`config.mk`:
```
export PLATFORM = ihp-sg13g2
export DESIGN_NAME = usb_serial_tx_fifo
export DESIGN_NICKNAME = d
export VERILOG_FILES = /design/src/rtl/usb_serial_tx_fifo.sv
export SDC_FILE = /design/constraint.sdc
export NUM_CORES = 1
export LEC_CHECK = 0
export BUFFER_PORTS_ARGS = -buffer_cell sg13g2_buf_4
export CORE_MARGIN = 20
export CORE_UTILIZATION = 60
export CTS_CLUSTER_SIZE = 6
export DETAILED_ROUTE_END_ITERATION = 12
export GPL_TIMING_DRIVEN = 0
export PLACE_DENSITY = 0.89
export SLEW_MARGIN = 10
export SYNTH_ARGS = -nofsm -noshare
export SYNTH_HDL_FRONTEND = slang
export SYNTH_SLANG_ARGS = --single-unit
```
`constraint.sdc`:
```
create_clock -name clk -period 1.7 [get_ports clk]
set_clock_uncertainty 0.15 [all_clocks]
set_input_delay 0.085 -clock clk [delete_from_list [all_inputs] [get_ports clk]]
set_output_delay 0.085 -clock clk [all_outputs]
set_load 0.01 [all_outputs]
```
`src/rtl/usb_serial_tx_fifo.sv`:
```
// usb_serial_tx_fifo
//   Byte FIFO in front of the USB serial endpoint's uart-side transmit port.
//   Absorbs producer bursts and meters bytes out one strobe at a time,
//   leaving a gap cycle after every strobe. The endpoint deasserts ready
//   one cycle late, so this gap keeps a second load from overwriting the
//   byte it is holding.
//
// Ports
//   clk, reset      : rising-edge clock, synchronous active-high reset
//   wr_data         : byte from producer
//   wr_strobe       : write request, sampled every cycle
//   wr_ready        : FIFO not full
//   wr_almost_full  : count >= AFULL_LEVEL
//   flush           : synchronous clear of contents (status is kept)
//   count           : occupancy 0..DEPTH
//   overflow        : sticky, set when a write is dropped
//   drop_count      : saturating count of dropped writes
//   uart_tx_ready   : endpoint can accept a byte
//   uart_tx_data    : byte to endpoint, held between strobes
//   uart_tx_strobe  : one-cycle load pulse to endpoint
module usb_serial_tx_fifo #(
  parameter int unsigned DEPTH_LOG2  = 6,
  parameter int unsigned AFULL_LEVEL = 60
) (
  input  logic                  clk,
  input  logic                  reset,
  input  logic [7:0]            wr_data,
  input  logic                  wr_strobe,
  output logic                  wr_ready,
  output logic                  wr_almost_full,
  input  logic                  flush,
  output logic [DEPTH_LOG2:0]   count,
  output logic                  overflow,
  output logic [7:0]            drop_count,
  input  logic                  uart_tx_ready,
  output logic [7:0]            uart_tx_data,
  output logic                  uart_tx_strobe
);

  localparam int unsigned          DEPTH     = 1 << DEPTH_LOG2;
  localparam logic [DEPTH_LOG2:0]  DEPTH_CNT = (DEPTH_LOG2 + 1)'(DEPTH);
  localparam logic [DEPTH_LOG2:0]  AFULL_CNT = (DEPTH_LOG2 + 1)'(AFULL_LEVEL);

  logic [7:0]            mem_q [DEPTH];

  logic [DEPTH_LOG2-1:0] wr_ptr_q, wr_ptr_d;
  logic [DEPTH_LOG2-1:0] rd_ptr_q, rd_ptr_d;
  logic [DEPTH_LOG2:0]   count_q, count_d;
  logic                  overflow_q, overflow_d;
  logic [7:0]            drop_count_q, drop_count_d;
  logic [7:0]            tx_data_q, tx_data_d;
  logic                  tx_strobe_q, tx_strobe_d;

  logic full;
  logic wr_accept;
  logic wr_drop;
  logic launch;

  // Full is judged on the pre-edge count; a launch in the same cycle does
  // not make room for a write.
  assign full      = (count_q == DEPTH_CNT);
  assign wr_accept = wr_strobe && !full && !flush;
  assign wr_drop   = wr_strobe &&  full && !flush;
  // !tx_strobe_q forces a gap cycle while the endpoint's ready is still
  // catching up with the previous load.
  assign launch    = (count_q != '0) && uart_tx_ready && !tx_strobe_q && !flush;

  always_comb begin
    wr_ptr_d     = wr_ptr_q;
    rd_ptr_d     = rd_ptr_q;
    count_d      = count_q;
    overflow_d   = overflow_q;
    drop_count_d = drop_count_q;
    tx_data_d    = tx_data_q;
    tx_strobe_d  = 1'b0;

    if (flush) begin
      wr_ptr_d = '0;
      rd_ptr_d = '0;
      count_d  = '0;
    end else begin
      if (wr_accept) begin
        wr_ptr_d = wr_ptr_q + 1'b1;
      end
      if (launch) begin
        rd_ptr_d    = rd_ptr_q + 1'b1;
        tx_data_d   = mem_q[rd_ptr_q];
        tx_strobe_d = 1'b1;
      end
      if (wr_accept && !launch) begin
        count_d = count_q + 1'b1;
      end else if (launch && !wr_accept) begin
        count_d = count_q - 1'b1;
      end
      if (wr_drop) begin
        overflow_d = 1'b1;
        if (drop_count_q != '1) begin
          drop_count_d = drop_count_q + 8'd1;
        end
      end
    end
  end

  always_ff @(posedge clk) begin
    if (reset) begin
      wr_ptr_q     <= '0;
      rd_ptr_q     <= '0;
      count_q      <= '0;
      overflow_q   <= 1'b0;
      drop_count_q <= '0;
      tx_data_q    <= '0;
      tx_strobe_q  <= 1'b0;
    end else begin
      wr_ptr_q     <= wr_ptr_d;
      rd_ptr_q     <= rd_ptr_d;
      count_q      <= count_d;
      overflow_q   <= overflow_d;
      drop_count_q <= drop_count_d;
      tx_data_q    <= tx_data_d;
      tx_strobe_q  <= tx_strobe_d;
    end
  end

  // Storage needs no reset; the pointers and count define valid contents.
  always_ff @(posedge clk) begin
    if (!reset && wr_accept) begin
      mem_q[wr_ptr_q] <= wr_data;
    end
  end

  assign wr_ready       = !full;
  assign wr_almost_full = (count_q >= AFULL_CNT);
  assign count          = count_q;
  assign overflow       = overflow_q;
  assign drop_count     = drop_count_q;
  assign uart_tx_data   = tx_data_q;
  assign uart_tx_strobe = tx_strobe_q;

endmodule

```
==> impl_results.md, run 1 <==
- Clock tree root driver cell: sg13g2_buf_16
- Result of the run: finished, violations left
- Hold violation total from the final report: 0
- Ant. Diodes: 0
- Count of final setup violators: roughly 240
- Flip-flop cell with the highest count after synthesis: sg13g2_dfrbpq_1
- Number of max-cap violations: 0
- Number of buffers created by CTS: 109
- Max Clk Rate: ~480 MHz
- Global-route wire length before repair: between 150000 and 200000 µm
- Antenna-violating nets left: 0
- Core area: 79200 µm²
- Initial antenna violation count: 0
- Slowest-stage cell, CP: sg13g2_nand3_1
- Routed length per instance: 55.2 µm
- Number of buffer and inverter stages on the critical path: 5
- # nets final: approximately 2800
- Setup CP Type: reg2reg
- Clock slew at reported path FFs: 0.03 ns
- Count of port buffers added during placement: 29
- List of cells traversed by the critical path: buf_8 > buf_16 > buf_16 > buf_16 > and2_1 > buf_1 > nand3_1 > nand4_1 > nand4_1 > a221oi_1 > a221oi_1
- TritonCTS clock tree: built
- Layout-stage area growth over the synthesis result: 31.0%
- Headroom to the max-slew limit: 0.823
- Maximum level of the CTS H-tree: 4
- Storage element area: 26900 µm²
- Number of global-route vias before repair: between 20000 and 25000
- Crit path largest cell delay: about 0.24 ns
- Overall global routing resource usage: 0.170
- Portion of synthesized cell area occupied by the leading cell type: 0.558
- Max-fanout violation count: 1
- Kind of cell adding the most delay to the critical path: simple AND/OR/NAND/NOR gates
- Number of synthesis warnings: 1
- Number of cells after detailed placement: 2637
- Final-layout fill cell count: ~2200
- Category of the worst setup path launch point: register
- First DRT Iteration DRCs: 2650
- Number of sinks handled by clock tree synthesis: 549
- Post-synth top cells: 627 x sg13g2_mux2_1, 549 x sg13g2_dfrbpq_1, 120 x sg13g2_nor2_1
- Post-Syn Instances: 1945
- Average footprint of a synthesized cell: between 20 and 25 µm²
- Area of the multi-input gates: approximately 19000 µm²
- Share of synthesized area occupied by flip-flops and latches: 0.558
- Global-route congestion overflow total: 0
- DIE WIDTH: 323 µm
- Yosys reg bits: between 500 and 600
- Count of unique library cells instantiated by Yosys: 37
- Hold Path Class: in2reg
- Tapcell Cnt: 0
- Cell accounting for the most synthesized area: sg13g2_dfrbpq_1
- Number of vias per cell: 7.76
- Worst Path Required: 1.75 ns
- Design area: 63200 µm²
- Critical path capture point type: register
- Row cnt: between 70 and 80
- DRC violation count after routing: 0
- Violations in the final reports: max-fanout violations, negative setup slack
- Min Clock Period, post-route: 2.09 ns
- Leading cell type by number of instances after synthesis: sg13g2_mux2_1
- Maximum number of pins on one net before global-route repair: 17
- Number of vias in the routed layout: about 22000
- Worst-Margin Slew: approximately 0.44 ns
- Wire length after detailed routing: 157000 µm
- Post-synth design cell area: between 40000 and 50000 µm²
- Number of search-and-repair iterations in the first detailed-routing pass: 7
- Most frequent cell on the critical path: sg13g2_buf_16
- Fraction of layout instances using a drive strength above 1: 0.168
- Clock network latency to the later pin of the worst-skew pair: 0.35 ns
- Largest cells by area after synthesis: sg13g2_dfrbpq_1 56%, sg13g2_mux2_1 24%, sg13g2_mux4_1 6.9%
- Final critical-path setup slack: -0.386 ns
- Clock Tree Buf Depth: 3
- Final-report max-slew violation count: 0
- Leak pwr: between 1500 and 2000 nW
- Final weighted congestion in routability-driven placement: 0.532
- Critical path peak fanout: 7
- Io pins: 40
- Die Y-Extent: around 320 µm
- Largest voltage drop on the vdd net: around 18 mV
- RSZ-0062 raised after global routing: true
- Initial core utilization: 0.609
- Post-detail-place hpwl: 89700 µm
- Non-filler cells, final: 2839
- Area of the die: about 100000 µm²
- Arrival @ worst endpoint: between 2 and 2.5 ns
- Total power density per cell area: 530 nW/µm²
- Area post-placement: 53500 µm²
- Post-route clock period utilization: 1.23
cell families (layout without fill, tap and decap cells):
family	count (synthesis)	count (layout)	synth area share
muxes	714	714	0.305
xor gates and xnor gates	19	19	0.00572
other	1	549	0.000151
AOI/OAI and AO/OA	74	74	0.0154
buffers and inverters	240	586	0.0531
DFF	549	549	0.558
and+or+nand+nor	348	348	0.0632
through the flow:
stage | utilization | worst slack, ns | hold slack, ns | power [mW] | TNS, ns
6_report | 0.797 | -0.386 | 0.0428 | 33.5 | -11.76
5_1_grt | 0.797 | -0.391 | 0.0140 | 33.8 | -27.61
4_1_cts | 0.776 | -0.0734 | -0.131 | 32.8 | -0.210
3_5_place_dp | 0.675 | -1.22 | 0.127 | 18.8 | -109.63
3_3_place_gp | 0.664 | -0.461 | 0.127 | 18.7 | -2.95
2_1_floorplan | - | 0.185 | 0.108 | 18.5 | 0
per-layer routing:
metal	global-route usage	vias to the layer above	routed length (µm)
Metal3	0.244	2357	58400
Metal4	0.0503	243	28500
Metal1	-	8729	-
Metal2	0.407	10700	67300
Metal5	0.00102	-	2460
report_power, final:
part,switching [mW],internal (mW),total [mW]
clock,4.78,9.68,14.5
sequential,0.0723,17.7,17.8
combinational,0.810,0.463,1.27
layout make-up:
class	count	share of cell area
buffer	216	0.0605
inverter	14	0.00129
tie	549	0.0631
timing repair buffer	242	0.0633
multi-input combinational	1155	0.304
sequential	549	0.426
clock buffer	114	0.0815
sequential cells by signal (all words and copies together) (netlist names):
name            cells
drop_count          8
uart_tx_data        8
overflow            1
mem_q             512
rd_ptr_q            6
wr_ptr_q            6
count               7
uart_tx_strobe      1
worst reg2reg max path: cells and delay by family, from the launching register on:
kind                   cells  stage delay [ns]
AND/OR/NAND/NOR            4             0.74
flip-flops                 1             0.20
buffers and inverters      5             0.49
AO/OA/AOI/OAI              2             0.36
placed cells by master, fill, tap and decap left out, types with 5 or more instances in the layout:
cell type             instances
sg13g2_or2_1                  8
sg13g2_tiehi                549
sg13g2_a22oi_1               12
sg13g2_xor2_1                10
sg13g2_inv_1                 13
sg13g2_buf_16               166
sg13g2_nor4_1                 9
sg13g2_a221oi_1               5
sg13g2_mux2_1               624
sg13g2_nand2_2               16
sg13g2_dfrbpq_2               8
sg13g2_nand2b_1              14
sg13g2_or4_1                  5
sg13g2_nor2b_1                8
sg13g2_and2_1                19
sg13g2_nand4_1               13
sg13g2_o21ai_1               38
sg13g2_xnor2_1                9
sg13g2_nand3_1               21
sg13g2_dfrbpq_1             541
sg13g2_a21oi_1               11
sg13g2_dlygate4sd3_1         10
sg13g2_nand2_1               48
sg13g2_nor2_2                36
sg13g2_buf_4                 64
sg13g2_mux4_1                87
sg13g2_nor4_2                24
sg13g2_buf_1                193
sg13g2_a21o_1                 5
sg13g2_buf_2                 23
sg13g2_nor3_1                 8
sg13g2_nor2b_2               10
sg13g2_nor2_1                90
sg13g2_buf_8                116
what timing repair did:
action,CTS,global route
gates resized for setup,312,162
setup buffers,36,53
setup endpoints to repair,547,525
gates cloned,0,0
hold buffers,9,1
hold endpoints to repair,22,5
pin swaps,40,54
final timing paths:
check                           start                      endpoint  slack (ns)  cells past startpoint
max          rd_ptr_q[1]$_SDFFE_PP0P_  uart_tx_data[5]$_SDFFE_PP0P_       -0.39                     11
min                        wr_data[4]        mem_q[12][4]$_DFFE_PP_        0.04                      3
max reg2reg  rd_ptr_q[1]$_SDFFE_PP0P_  uart_tx_data[5]$_SDFFE_PP0P_       -0.39                     11
min reg2reg     overflow$_SDFFE_PP0P_         overflow$_SDFFE_PP0P_        0.15                      2
(Power assumes the default switching activity.)
==> run 2: changes to the inputs <==
--- a/config.mk
+++ b/config.mk
@@ -5,11 +5,10 @@
 export SDC_FILE = /design/constraint.sdc
 export NUM_CORES = 1
 export LEC_CHECK = 0
-export BUFFER_PORTS_ARGS = -buffer_cell sg13g2_buf_4
-export CORE_MARGIN = 20
 export CORE_UTILIZATION = 60
 export CTS_CLUSTER_SIZE = 6
 export DETAILED_ROUTE_END_ITERATION = 12
+export DONT_BUFFER_PORTS = 1
 export GPL_TIMING_DRIVEN = 0
 export PLACE_DENSITY = 0.89
 export SLEW_MARGIN = 10
==> run 2 against run 1 <==
The flow still finishes with violations (max-fanout violations, negative setup slack). Sequential power is essentially flat. Register-to-register slack gained 0.13 ns. Clock power is essentially flat. Fmax grew 6.4%. Clock-buffer cell count is the same. Setup slack gained 0.13 ns. Highest routed layer unchanged.
==> impl_results.md, run 2 (synthesized netlist as in run 1, its figures left out) <==
- Maximum level of the CTS H-tree: 4 (unchanged)
- Power consumption: 33.5 mW (about the same)
- Commonest non-fill, non-tap cells in the layout: 625 x sg13g2_mux2_1, 549 x sg13g2_tiehi, 540 x sg13g2_dfrbpq_1
- Worst Path Required: 1.77 ns (+0.02 ns)
- TritonCTS clock tree: built
- Pint: 27.8 mW (about the same)
- Headroom to the max-slew limit: 0.816 (-0.00703)
- Number of vias in the routed layout: 22100 (+0.44%)
- Setup tns final: -25.25 ns (-13.49 ns)
- Design area: 62700 µm² (-0.76%)
- First DRT Iteration DRCs: 3170 (+20%)
- Category of the worst setup path launch point: register
- Clock tree root driver cell: sg13g2_buf_16
- Largest voltage drop on the vdd net: 5.02 mV (-72%)
- Number of buffers created by CTS: 109 (unchanged)
- Number of global-route vias before repair: 20300 (+0.66%)
- Core area: 79200 µm² (unchanged)
- Worst hold path endpoint: mem_q[14][2]$_DFFE_PP_
- RSZ-0062 raised after global routing: true
- Max Clk Rate: 510 MHz (+6.4%)
- Worst reg2reg startpoint: rd_ptr_q[5]$_SDFFE_PP0P_
- Part of the total power dissipated in sequential elements: 0.531 (about the same)
- Io pins: 40 (unchanged)
- Final-report max-slew violation count: 0 (unchanged)
- Total power density per cell area: 534 nW/µm² (+0.75%)
- Final critical-path setup slack: -0.261 ns (+0.125 ns)
- Critical path capture point type: register
- Post-Place Setup Slack: -1.21 ns (+0.0124 ns)
- Tapcell Cnt: 0 (unchanged)
- Result of the run: finished, violations left
- Clock power share: 0.431 (about the same)
- Slack of the worst reg-to-reg path: -0.26 ns (+0.13 ns)
- Area of the die: 101000 µm² (-3.1%)
- Net Switching: 5.66 mW (-0.12%)
- Clock Tree Buf Depth: 3 (unchanged)
- Count of port buffers added during placement: 0 (-100%)
- Initial core utilization: 0.609 (unchanged)
- Die Y-Extent: 318 µm (-1.5%)
- Final weighted congestion in routability-driven placement: 0.535 (+0.49%)
- Area post-placement: 53000 µm² (-0.79%)
- Power share of the combinational group: 0.038 (about the same)
- Crit path largest cell delay: 0.33 ns (+0.09 ns)
- Worst-Margin Slew: 0.462 ns (+0.0176 ns)
- Maximum number of pins on one net before global-route repair: 17 (unchanged)
- Routed length per instance: 56.7 µm (+2.7%)
- Number of max-cap violations: 0 (unchanged)
- Leak pwr: 1730 nW (+1.1%)
- Slowest-stage cell, CP: sg13g2_nor2_1
- Number of search-and-repair iterations in the first detailed-routing pass: 5 (-2)
- Count of final setup violators: 351 (+48%)
- Arrival @ worst endpoint: 2.03 ns (-0.10 ns)
- Number of buffer and inverter stages on the critical path: 2 (-3)
- Flip-flop count of the largest register, all copies and words added: 512 (unchanged)
- Hold Startpoint: wr_data[2]
- Worst hold path depth: 3 (unchanged)
- Row cnt: 74 (unchanged)
- Layout-stage area growth over the synthesis result: 30.0%
- Global-route wire length before repair: 197000 µm (+2.7%)
- Antenna-violating nets left: 0 (unchanged)
- Sw frac: 0.169 (-0.000174)
- Clock network latency to the later pin of the worst-skew pair: 0.34 ns (about the same)
- Post-detail-place hpwl: 89500 µm (-0.18%)
- Wire length after detailed routing: 159000 µm (+1.2%)
- Hold violation total from the final report: 0 (unchanged)
- Overall global routing resource usage: 0.181 (+0.0106)
- # nets final: 2807 (-1.5%)
- R2R cell count: 7 (-4)
- Hold Path Class: in2reg
- Post-route clock period utilization: 1.15 (-0.0736)
- Critical path peak fanout: 8 (+1)
- Number of vias per cell: 7.91 (+1.9%)
- Max-fanout violation count: 1 (unchanged)
- Global-route congestion overflow total: 0 (unchanged)
- Fraction of layout instances using a drive strength above 1: 0.164 (-0.00355)
- Kind of cell adding the most delay to the critical path: buffers and inverters
- Min Clock Period, post-route: 1.96 ns (-0.125 ns)
- Number of sinks handled by clock tree synthesis: 549 (unchanged)
- Initial antenna violation count: 1 (+1)
- Clock slew at reported path FFs: 0.03 ns (about the same)
- Most common library cell in the layout ignoring fill and taps: sg13g2_mux2_1
- Ant. Diodes: 0 (unchanged)
- Violations in the final reports: max-fanout violations, negative setup slack
- Register containing the most flip-flops in the final layout: mem_q
- DRC violation count after routing: 0 (unchanged)
- Capture instance of the worst register-to-register path: uart_tx_data[4]$_SDFFE_PP0P_
- DIE WIDTH: 318 µm (-1.5%)
- List of cells traversed by the critical path: buf_1 > inv_1 > nor2_1 > nand3_1 > o21ai_1 > a21oi_2 > a21o_1
- Setup CP Type: reg2reg
-- run 2: area by class of cell --
cell class	instances	area, µm²
plain buffers	215	3890
tie cells	549	3980
multi-input cells	1155	19300
inverters	14	81.6
repair buffers	201	3410
clock buffers	114	5150
flip-flops and latches	549	26900
fillers	2219	16500
-- run 2: worst max-delay path by stage --
stage,slack (ns),endpoint,cells past startpoint,from
after floorplan,0.18,mem_q[22][0]$_DFFE_PP_,12,count[0]$_SDFFE_PP0P_
after global placement,-0.47,uart_tx_data[2]$_SDFFE_PP0P_,8,rd_ptr_q[2]$_SDFFE_PP0P_
after detailed placement,-1.21,uart_tx_data[2]$_SDFFE_PP0P_,12,rd_ptr_q[0]$_SDFFE_PP0P_
after CTS,-0.08,uart_tx_data[1]$_SDFFE_PP0P_,9,rd_ptr_q[0]$_SDFFE_PP0P_
after global routing,-0.25,uart_tx_data[4]$_SDFFE_PP0P_,7,rd_ptr_q[5]$_SDFFE_PP0P_
final,-0.26,uart_tx_data[4]$_SDFFE_PP0P_,7,rd_ptr_q[5]$_SDFFE_PP0P_
-- run 2: layer usage --
metal / track usage / wire length, µm
Metal5: 0.00236 / 2290
Metal4: 0.0676 / 30300
Metal3: 0.244 / 57300
Metal2: 0.436 / 68700
-- run 2: worst register-to-register path, stage by stage (launching register included) --
cell and delay [ns]:
sg13g2_dfrbpq_1 0.20, sg13g2_buf_1 0.28, sg13g2_inv_1 0.32, sg13g2_nor2_1 0.33, sg13g2_nand3_1 0.26, sg13g2_o21ai_1 0.12
sg13g2_a21oi_2 0.06, sg13g2_a21o_1 0.13
-- run 2: through the flow --
| stage | util | hold WS, ns | cells |
|---|---|---|---|
| after floorplan | - | 0.108 | 2493 |
| after global placement | 0.659 | 0.119 | 2493 |
| after detailed placement | 0.669 | 0.119 | 2608 |
| after CTS | 0.774 | 0.0172 | 2765 |
| after global routing | 0.791 | 0.0218 | 2797 |
| final | 0.791 | 0.0532 | 2797 |
-- run 2: power by group through the flow --
stage	clock (mW)	combinational (mW)	sequential [mW]
finish	14.4	1.27	17.8
global route	14.7	1.31	17.8
CTS	13.9	1.06	17.8
detailed placement	0	0.920	17.9
global placement	0	0.821	17.9
floorplan	0	0.609	17.9
-- run 2: repair_timing --
action / 4_1_cts / 5_1_grt
endpoints found under the setup margin: 546 / 535
setup buffers: 38 / 41
pin swaps: 40 / 65
gates resized for setup: 337 / 163
hold buffers: 9 / 0
hold endpoints to repair: 29 / 0
